$ cat src/rtl/lcd_fb_arbiter.sv
// 64-byte LCD character framebuffer: refresh-engine read port has priority,
// two round-robin write clients share the rest, and a fill engine clears it.
module lcd_fb_arbiter #(
    parameter int         ROWS      = 4,
    parameter logic [7:0] FILL_CHAR = 8'h20
) (
    input  logic            clk,
    input  logic            rst,
    input  logic            rd_en,
    input  logic [5:0]      rd_addr,
    output logic [7:0]      rd_data,
    input  logic            wr0_valid,
    input  logic [5:0]      wr0_addr,
    input  logic [7:0]      wr0_data,
    output logic            wr0_ready,
    input  logic            wr1_valid,
    input  logic [5:0]      wr1_addr,
    input  logic [7:0]      wr1_data,
    output logic            wr1_ready,
    input  logic            fill_start,
    output logic            busy,
    output logic [ROWS-1:0] row_dirty,
    input  logic [ROWS-1:0] row_ack
);

    localparam int DEPTH = ROWS * 16;

    typedef enum logic {
        S_FILL,
        S_SERVE
    } state_t;

    state_t          state_q, state_d;
    logic [5:0]      fill_cnt_q, fill_cnt_d;
    logic            last_grant_q, last_grant_d;
    logic [ROWS-1:0] dirty_q, dirty_d;
    logic [ROWS-1:0] dirty_set;
    logic [7:0]      rd_data_q;
    logic [7:0]      mem_q [DEPTH];

    logic            we;
    logic [5:0]      waddr;
    logic [7:0]      wdata;

    always_comb begin
        state_d      = state_q;
        fill_cnt_d   = fill_cnt_q;
        last_grant_d = last_grant_q;
        wr0_ready    = 1'b0;
        wr1_ready    = 1'b0;
        we           = 1'b0;
        waddr        = fill_cnt_q;
        wdata        = FILL_CHAR;
        dirty_set    = '0;

        if (state_q == S_FILL) begin
            if (!rd_en) begin
                we         = 1'b1;
                fill_cnt_d = fill_cnt_q + 6'd1;
                if (fill_cnt_q == 6'd63) begin
                    state_d = S_SERVE;
                end
            end
        end else if (!rd_en) begin
            // On a tie the client that did not win last time gets the slot.
            if (wr0_valid && (!wr1_valid || last_grant_q)) begin
                wr0_ready = 1'b1;
            end else if (wr1_valid) begin
                wr1_ready = 1'b1;
            end

            if (wr0_ready) begin
                we           = 1'b1;
                waddr        = wr0_addr;
                wdata        = wr0_data;
                last_grant_d = 1'b0;
            end else if (wr1_ready) begin
                we           = 1'b1;
                waddr        = wr1_addr;
                wdata        = wr1_data;
                last_grant_d = 1'b1;
            end
        end

        if (fill_start) begin
            state_d    = S_FILL;
            fill_cnt_d = 6'd0;
        end

        for (int r = 0; r < ROWS; r++) begin
            if (we && (waddr[5:4] == 2'(r))) begin
                dirty_set[r] = 1'b1;
            end
        end
        dirty_d = (dirty_q & ~row_ack) | dirty_set;
    end

    always_ff @(posedge clk or posedge rst) begin
        if (rst) begin
            state_q      <= S_FILL;
            fill_cnt_q   <= 6'd0;
            last_grant_q <= 1'b1;
            dirty_q      <= {ROWS{1'b1}};
            rd_data_q    <= 8'h00;
        end else begin
            state_q      <= state_d;
            fill_cnt_q   <= fill_cnt_d;
            last_grant_q <= last_grant_d;
            dirty_q      <= dirty_d;
            if (rd_en) begin
                rd_data_q <= mem_q[rd_addr];
            end
        end
    end

    // Storage has no reset; writes are suppressed while rst is held.
    always_ff @(posedge clk) begin
        if (we && !rst) begin
            mem_q[waddr] <= wdata;
        end
    end

    assign rd_data   = rd_data_q;
    assign busy      = (state_q == S_FILL);
    assign row_dirty = dirty_q;

endmodule
$ cat config.mk
export PLATFORM = ihp-sg13g2
export DESIGN_NAME = lcd_fb_arbiter
export DESIGN_NICKNAME = d
export VERILOG_FILES = /design/src/rtl/lcd_fb_arbiter.sv
export SDC_FILE = /design/constraint.sdc
export NUM_CORES = 1
export LEC_CHECK = 0
export BUFFER_PORTS_ARGS = -buffer_cell sg13g2_buf_4
export CORE_MARGIN = 18
export CORE_UTILIZATION = 59
export DETAILED_ROUTE_END_ITERATION = 16
export HOLD_SLACK_MARGIN = 0.02
export PLACE_DENSITY = 0.88
export SLEW_MARGIN = 20
export SYNTH_ARGS = -nofsm -noshare
export SYNTH_HDL_FRONTEND = slang
export SYNTH_SLANG_ARGS = --single-unit
$ cat constraint.sdc
create_clock -name clk -period 4.1 [get_ports clk]
set_input_delay 0.41 -clock clk [delete_from_list [all_inputs] [get_ports clk]]
set_output_delay 0.41 -clock clk [all_outputs]
set_load 0.05 [all_outputs]
==> results of run 1 <==
## Yosys cell counts, types with 3 or more instances
library cell / number
mux2_1: 545
dfrbpq_1: 532
mux4_1: 140
buf_1: 100
buf_2: 91
nor2_1: 69
nand2_1: 30
inv_1: 20
nor3_1: 19
nand4_1: 18
nand3_1: 16
a21o_1: 14
and2_1: 14
nand2b_1: 14
o21ai_1: 14
a22oi_1: 12
a21oi_1: 10
buf_4: 9
or3_1: 9
buf_8: 8
nor2b_1: 7
nand2_2: 5
nor3_2: 5
and3_1: 4
nand3b_1: 4
nor4_1: 4
or4_1: 4
xor2_1: 4
nor4_2: 3
or2_1: 3
## metal layers
| layer | vias up | share of wire (%) | global-route usage [%] |
|---|---|---|---|
| Metal5 | - | 0.21 | 0.00692 |
| Metal4 | 18 | 4.9 | 0.527 |
| Metal3 | 594 | 42 | 18.2 |
| Metal2 | 7731 | 53 | 31.3 |
| Metal1 | 7575 | - | - |
## sequential cells by signal (all words and copies together) (netlist names)
signal	cells
mem_q	512
last_grant_q	1
fill_cnt_q	6
rd_data	8
row_dirty	4
state_q	1
## worst max-delay path by stage
stage               slack, ns            to    startpoint
CTS                      1.49  mem_q[21][5]  last_grant_q
global placement         1.19  mem_q[21][2]         rd_en
detailed placement       1.10  mem_q[45][4]         rd_en
global route             1.20  mem_q[37][3]  last_grant_q
finish                   1.32  mem_q[53][3]         rd_en
floorplan                2.26  mem_q[32][0]         rd_en
## cell type report
type / instances / area, sq um / area share [%]
clock buffer: 97 / 4400 / 8.10
clock inverter: 1 / 10.9 / 0.0200
inverter: 20 / 109 / 0.200
multi-input combinational: 975 / 18000 / 33.2
sequential: 532 / 26100 / 48.0
tie: 512 / 3720 / 6.84
timing repair buffer: 217 / 2000 / 3.68
## power groups by stage
stage | clock network, uW | logic (uW) | registers, uW
after floorplan | 0 | 310 | 7120
after detailed placement | 0 | 383 | 7120
after CTS | 5040 | 388 | 7070
after global routing | 5240 | 427 | 7070
final | 5060 | 407 | 7070
after global placement | 0 | 379 | 7120
## through the flow
step	hold slack, ns	instances
after floorplan	0.297	2249
after global placement	0.299	2256
after detailed placement	0.304	2256
after CTS	0.195	2354
after global routing	0.194	2354
final	0.243	2354
## cells by family (layout without fill, tap and decap cells)
logic type	count (synthesis)	after routing	share of synthesized area, %
AO/OA/AOI/OAI	51	51	1.17
AND/OR/NAND/NOR	233	233	4.68
XOR/XNOR	6	6	0.189
buffers and inverters	230	335	4.49
multiplexers	685	685	33.0
other	1	512	0.0157
flip-flops	532	532	56.5
## worst max-delay path, cell delays in order
cell and delay (ns):
buf_4 0.06, buf_1 0.14, nor2b_1 0.23, a21oi_1 0.11, a221oi_1 0.28, nand4_1 0.80
nor2_1 0.66, mux2_1 0.28
==> flow_summary.toml, run 1 <==
[run_status]
outcome = "finished, violations left"
violations = "fanout limit"

[timing]
finalSetupViolCount = 0
hold_violations = 0
fin_tns_setup_ns = 0
drv_fanout = 1
worst_pin_slew_ns = 0.827
setup_slack_ns = 1.32
finClkSkew_ns = 0.0117
relSlewSlack_pct = 67.0
fin_crit_ns = 2.78
timing.fmax_mhz = 360
rsz0062_at_grt = "no"
post-route-period-util_pct = 67.8
slew_violations = 0

[detailed_routing]
antenna_left = 0
wl_per_cell_um = 39.4
via_per_inst = 6.76
drc = 0
dr.pass1.iters = 5
route.vias.total = 15918
wl_metal2_um = 49300
drtIter0Drc = 1115
wl_metal3_um = 38700
dr_wl_metal4_um = 4590
drt-total-wl_um = 92800

[worst_setup_path]
cp.arrival_ns = 2.98
crit_path_end_kind = "flip-flop"
rr_worst_depth = 6
reg2reg_slack_ns = 1.35
r2r-end = "mem_q[53][3]"
r2r-start = "last_grant_q"
cp_max_fo = 8
crit_type = "in -> reg"
cp-start-kind = "primary input"
required_ns = 4.30

[global_route]
grt_first_pass_wirelength_um = 137000
antenna_found_initial = 0
grt-ovfl-total = 0
grt_max_degree = 17
first_global_vias = 16500
grt.total_usage_pct = 12.2

[floorplan]
die_w_um = 316
rows = 73
die_y_um = 316
core_area_sq_mm = 0.0771
start_util_pct = 59.9
pin_count = 59
taps = 0
dieArea_sq_mm = 0.0997

[clock_network]
clkSinkCount = 532
cts_buffer_depth = 3
path_clk_slew_ns = 0.02
clock_latency_ns = 0.33
hold_buffers = 0
tritoncts = "done"
postCtsSetupBuffers = 0
cts_buffers = 84
clockRootBuffer = "buf_16"
htree_levels = 4
cts_resized = 0

[power]
p_per_area_mw_per_mm2 = 231
switching_share_pct = 14.6
p_switching_uw = 1840
p_leak_uw = 1.85
combinationalPowerShare_pct = 3.2
seq_power_share_pct = 56.4
power.internal_uw = 10700
pwr-share-clk_pct = 40.4
peakVddDrop_mv = 6.31
finalPower_uw = 12500

[min_path]
hold_depth = 2
hold-path-endpoint = "state_q"
holdCritStartpoint = "fill_start"
hold_class = "in -> reg"

[synth]
yosys.area.top_type = "dfrbpq_1"
synth_largest_type_area_fraction_pct = 56.5
ys_warn_count = 1
synth_cells = 1738
yosys-top-cells-area = "dfrbpq_1 56%, mux2_1 21%, mux4_1 12%"
synth.avg_cell_area_sq_um = 26.6
synth.distinct_cells = 37
synthesis.area_sq_mm = 0.0462
ys_seq_area_share_pct = 56.5
ys_seq_elements = 532
synth_ff_type = "dfrbpq_1"

[cells_and_area]
layout_commonest_cell = "mux2_1"
drive_gt1_share_pct = 7.43
diodes = 0
fillers = 2932
final_area_sq_mm = 0.0543
final_cell_mix = "545 x mux2_1, 532 x dfrbpq_1, 512 x tiehi"
finalNetCount = 2386
syn_to_final_growth_pct = 17.7
postLayoutCoreUtil_pct = 70.5

[place]
portBuffers = 58
placed_area_sq_mm = 0.0499
hpwl_um = 64900
dp_slack_ns = 1.10
gp_congestion = 0.496

[job]
drv_cap = 0
Note: power is estimated with default switching activity, not from simulation.
==> run 2: changes to the inputs <==
- CORE_UTILIZATION: 59 -> 55
- PLACE_DENSITY: 0.88 -> 0.87
- clock period: 4.1 -> 2.54 ns (I/O delays scaled with it)
==> run 2 against run 1 <==
Compared with the run above:
- the run still ends with fanout limit unresolved
- global-route usage is 0.64 points lower
- sequential cell count unchanged
- sequential share of layout area shrank 0.54 points
- wire length increased by 2.3%
- critical path depth unchanged
- cell area is 1.1% higher
- utilization is 4.3 points lower
- combinational power up 62%
- critical path type is now reg -> reg
- largest power group unchanged
==> flow_summary.toml, run 2 (synthesis results as in run 1) <==
[run_status]
outcome = "finished, violations left"
violations = "fanout limit"

[timing]
hold_violations = 0
timing.fmax_mhz = 436
relSlewSlack_pct = 77.4
fin_crit_ns = 2.29
post-route-period-util_pct = 90.3
worst_pin_slew_ns = 0.566
fin_tns_setup_ns = 0
finClkSkew_ns = 0.0260
finalSetupViolCount = 0
slew_violations = 0
drv_fanout = 1
rsz0062_at_grt = "no"

[job]
drv_cap = 0

[worst_setup_path]
cp.arrival_ns = 2.48
crit_path_end_kind = "flip-flop"
crit_type = "reg -> reg"
cpPeakStageDelay_ns = 0.48
cp_slowest_cell = "a221oi_1"
cp-start-kind = "flip-flop"
rr_worst_depth = 8
timing.critical_path.cells = "nor2b_1 -> nor2_2 -> a221oi_1 -> nand4_1 -> buf_1 -> nor2_1 -> buf_2 -> mux2_1"
required_ns = 2.73
cp_max_fo = 8

[global_route]
first_global_vias = 17039
grt.total_usage_pct = 11.5
grt-ovfl-total = 0
grt_first_pass_wirelength_um = 139000
antenna_found_initial = 0
grt_max_degree = 17

[clock_network]
tritoncts = "done"
cts_buffers = 84
clock_latency_ns = 0.33
hold_buffers = 0
postCtsSetupBuffers = 0
clkSinkCount = 532
clockRootBuffer = "buf_16"
htree_levels = 4
cts_buffer_depth = 3
cts_resized = 0
path_clk_slew_ns = 0.02

[cells_and_area]
diodes = 0
layoutNonFillerInstCount = 2429
drive_gt1_share_pct = 8.11
largest_reg_flops = 512
final_area_sq_mm = 0.0549
layout_commonest_cell = "mux2_1"
largest-register = "mem_q"
finalNetCount = 2461
syn_to_final_growth_pct = 19.0
final_cell_mix = "545 x mux2_1, 532 x dfrbpq_1, 512 x tiehi"
postLayoutCoreUtil_pct = 66.2

[power]
peakVddDrop_mv = 24.9
p_leak_uw = 2.20
p_per_area_mw_per_mm2 = 369

[place]
gp_congestion = 0.523
hpwl_um = 66000
placed_area_sq_mm = 0.0505
portBuffers = 58
dpl.cell_count = 2331

[detailed_routing]
route.vias.total = 16245
via_per_inst = 6.69
drtIter0Drc = 1160
dr_wl_metal4_um = 5850
wl_metal2_um = 48700
wl_per_cell_um = 39.1
antenna_left = 0
dr.pass1.iters = 5
wl_metal3_um = 40100
drt-total-wl_um = 95000
drc = 0

[floorplan]
dieArea_sq_mm = 0.106
rows = 76
die_w_um = 326
taps = 0
die_y_um = 326
core_area_sq_mm = 0.0830
start_util_pct = 55.6
pin_count = 59

[min_path]
hold_depth = 2
hold_class = "in -> reg"
-- run 2: path summary, 6_finish.rpt --
kind,from,slack [ns],endpoint
setup / recovery,last_grant_q,0.25,mem_q[31][7]
max in group asynchronous,rst,1.74,fill_cnt_q[3]
hold reg to reg,rd_data[1],0.31,rd_data[1]
setup reg to reg,last_grant_q,0.25,mem_q[31][7]
hold / removal,fill_start,0.09,state_q
min in group asynchronous,rst,0.26,row_dirty[2]
-- run 2: report_power, final --
| part | internal, uW | switching, uW |
|---|---|---|
| sequential | 11400 | 19.4 |
| combinational | 339 | 320 |
| clock | 5540 | 2640 |
| total | 17300 | 2980 |
-- run 2: layout make-up --
| type | instances | area (sq um) |
|---|---|---|
| flip-flops and latches | 532 | 26100 |
| fillers | 3337 | 28100 |
| repair buffers | 292 | 2610 |
| tie cells | 512 | 3720 |
| clock buffers | 97 | 4400 |
| inverters | 20 | 109 |
| clock inverters | 1 | 10.9 |
| multi-input cells | 975 | 18000 |
-- run 2: metrics by stage --
step                      hold slack, ns  worst slack (ns)  power (uW)
after floorplan                    0.297             0.857       12000
after global placement             0.289             0.301       12100
after detailed placement           0.293             0.196       12100
after CTS                         0.0341             0.357       20200
after global routing              0.0295             0.138       20600
final                             0.0926             0.247       20300
-- run 2: per-layer routing --
metal	track usage (%)	part of all wire, %
Metal4	0.908	6.2
Metal5	0.0769	0.34
Metal2	28.9	51
Metal3	17.4	42
-- run 2: worst max-delay path: cells and delay by family, from the launching register on --
family / cells / cell delay (ns)
compound gates: 1 / 0.48
buf+inv: 2 / 0.50
flops: 1 / 0.18
mux: 1 / 0.18
simple gates: 4 / 0.80
==> run 3: changes to the inputs <==
- RECOVER_POWER: default -> 25
==> run 3 against run 2 <==
Compared with the run above:
- power hardly changed
- critical path depth stayed put
- the flow still finishes with violations (fanout limit)
- critical endpoint is now mem_q[32][7]
- sequential share of layout area up 0.14 points
- highest routed layer unchanged
==> flow_summary.toml, run 3 (synthesis results as in run 1) <==
[cells_and_area]
fillers = 3357
final_area_sq_mm = 0.0548
diodes = 0
final-seq-area_sq_mm = 0.0261
largest-register = "mem_q"
drive_gt1_share_pct = 7.12
layoutNonFillerInstCount = 2429
finalNetCount = 2461
syn_to_final_growth_pct = 18.7
multi_input_area_sq_mm = 0.0180
final_cell_mix = "545 x mux2_1, 532 x dfrbpq_1, 512 x tiehi"
layout_commonest_cell = "mux2_1"
largest_reg_flops = 512

[worst_setup_path]
crit_type = "reg -> reg"
cpPeakStageDelay_ns = 0.46
required_ns = 2.74
path_delay_family = "simple AND/OR/NAND/NOR gates"
cpMostUsedCell = "buf_1"
cp.arrival_ns = 2.57
cp-start-kind = "flip-flop"
cp_slowest_cell = "nand2_1"
path_buf_inv = 2
timing.critical_path.cells = "nand3b_1 -> nor2_1 -> a221oi_1 -> buf_1 -> nor4_2 -> buf_1 -> nand2_1 -> mux2_1"
cp_max_fo = 8
crit_path_end_kind = "flip-flop"

[timing]
post-route-period-util_pct = 93.4
fin_tns_setup_ns = 0
relSlewSlack_pct = 76.9
slew_violations = 0
holdWs_ns = 0.0913
setup_slack_ns = 0.168
rsz0062_at_grt = "no"
fin_crit_ns = 2.37
drv_fanout = 1
hold_violations = 0
finClkSkew_ns = 0.0251
worst_pin_slew_ns = 0.579
finalSetupViolCount = 0
timing.fmax_mhz = 422

[power]
p_per_area_mw_per_mm2 = 370
p_leak_uw = 2.20
peakVddDrop_mv = 24.9

[clock_network]
path_clk_slew_ns = 0.02
htree_levels = 4
clockRootBuffer = "buf_16"
clock_latency_ns = 0.33
postCtsSetupBuffers = 0
hold_buffers = 0
clkSinkCount = 532
cts_resized = 0
cts_buffers = 84
cts_buffer_depth = 3
tritoncts = "done"

[place]
hpwl_um = 66000
dpl.cell_count = 2331
gp_congestion = 0.523
dp_slack_ns = 0.196
portBuffers = 58
placed_area_sq_mm = 0.0505

[floorplan]
pin_count = 59
start_util_pct = 55.6
rows = 76
core_area_sq_mm = 0.0830
die_w_um = 326
die_y_um = 326
taps = 0
dieArea_sq_mm = 0.106

[detailed_routing]
drt-total-wl_um = 94900
dr.pass1.iters = 5
drtIter0Drc = 1130
antenna_left = 0
drc = 0
route.vias.total = 16291
via_per_inst = 6.71
wl_per_cell_um = 39.1

[job]
drv_cap = 0

[global_route]
grt-ovfl-total = 0
first_global_vias = 17039
grt_first_pass_wirelength_um = 139000
grt_max_degree = 17
grt.total_usage_pct = 11.5
antenna_found_initial = 0

[run_status]
violations = "fanout limit"
outcome = "finished, violations left"

[min_path]
hold_class = "in -> reg"
## run 3: worst paths after layout
kind | startpoint | endpoint | slack (ns) | cells past startpoint
worst max-delay path | state_q | mem_q[32][7] | 0.17 | 8
worst max register to register | state_q | mem_q[32][7] | 0.17 | 8
min in group asynchronous | rst | row_dirty[2] | 0.33 | 2
max in group asynchronous | rst | fill_cnt_q[2] | 1.65 | 4
worst min-delay path | fill_start | state_q | 0.09 | 2
worst min register to register | rd_data[1] | rd_data[1] | 0.30 | 2
## run 3: area by class of cell
cell class | instances | area share (%)
clock buffers | 97 | 8.03
clock inverters | 1 | 0.0199
inverters | 20 | 0.199
multi-input cells | 975 | 32.9
flip-flops and latches | 532 | 47.6
tie cells | 512 | 6.79
repair buffers | 292 | 4.51
## run 3: layer usage
layer	track usage (%)	wire, um	vias to the layer above	part of all wire (%)
Metal1	-	-	7746	-
Metal2	28.9	48900	7815	51
Metal4	0.908	5730	21	6.0
Metal5	0.0769	254	-	0.27
Metal3	17.4	40000	709	42
## run 3: worst register-to-register path, stage delays in order (launching register included)
cell	delay, ns
dfrbpq_1	0.21
nand3b_1	0.22
nor2_1	0.24
a221oi_1	0.33
buf_1	0.17
nor4_2	0.14
buf_1	0.21
nand2_1	0.46
mux2_1	0.25
## run 3: metrics by stage
step           power (uW)  util [%]
5_1_grt             20500      66.0
6_report            20200      66.0
4_1_cts             20200      66.2
3_3_place_gp        12100      60.8
3_5_place_dp        12100      60.8
2_1_floorplan       12000         -
## run 3: power breakdown
| group | total, uW | switching [uW] | internal [uW] |
|---|---|---|---|
| registers | 11400 | 19.0 | 11400 |
| logic | 651 | 319 | 332 |
| clock network | 8190 | 2640 | 5540 |
| total | 20200 | 2980 | 17300 |
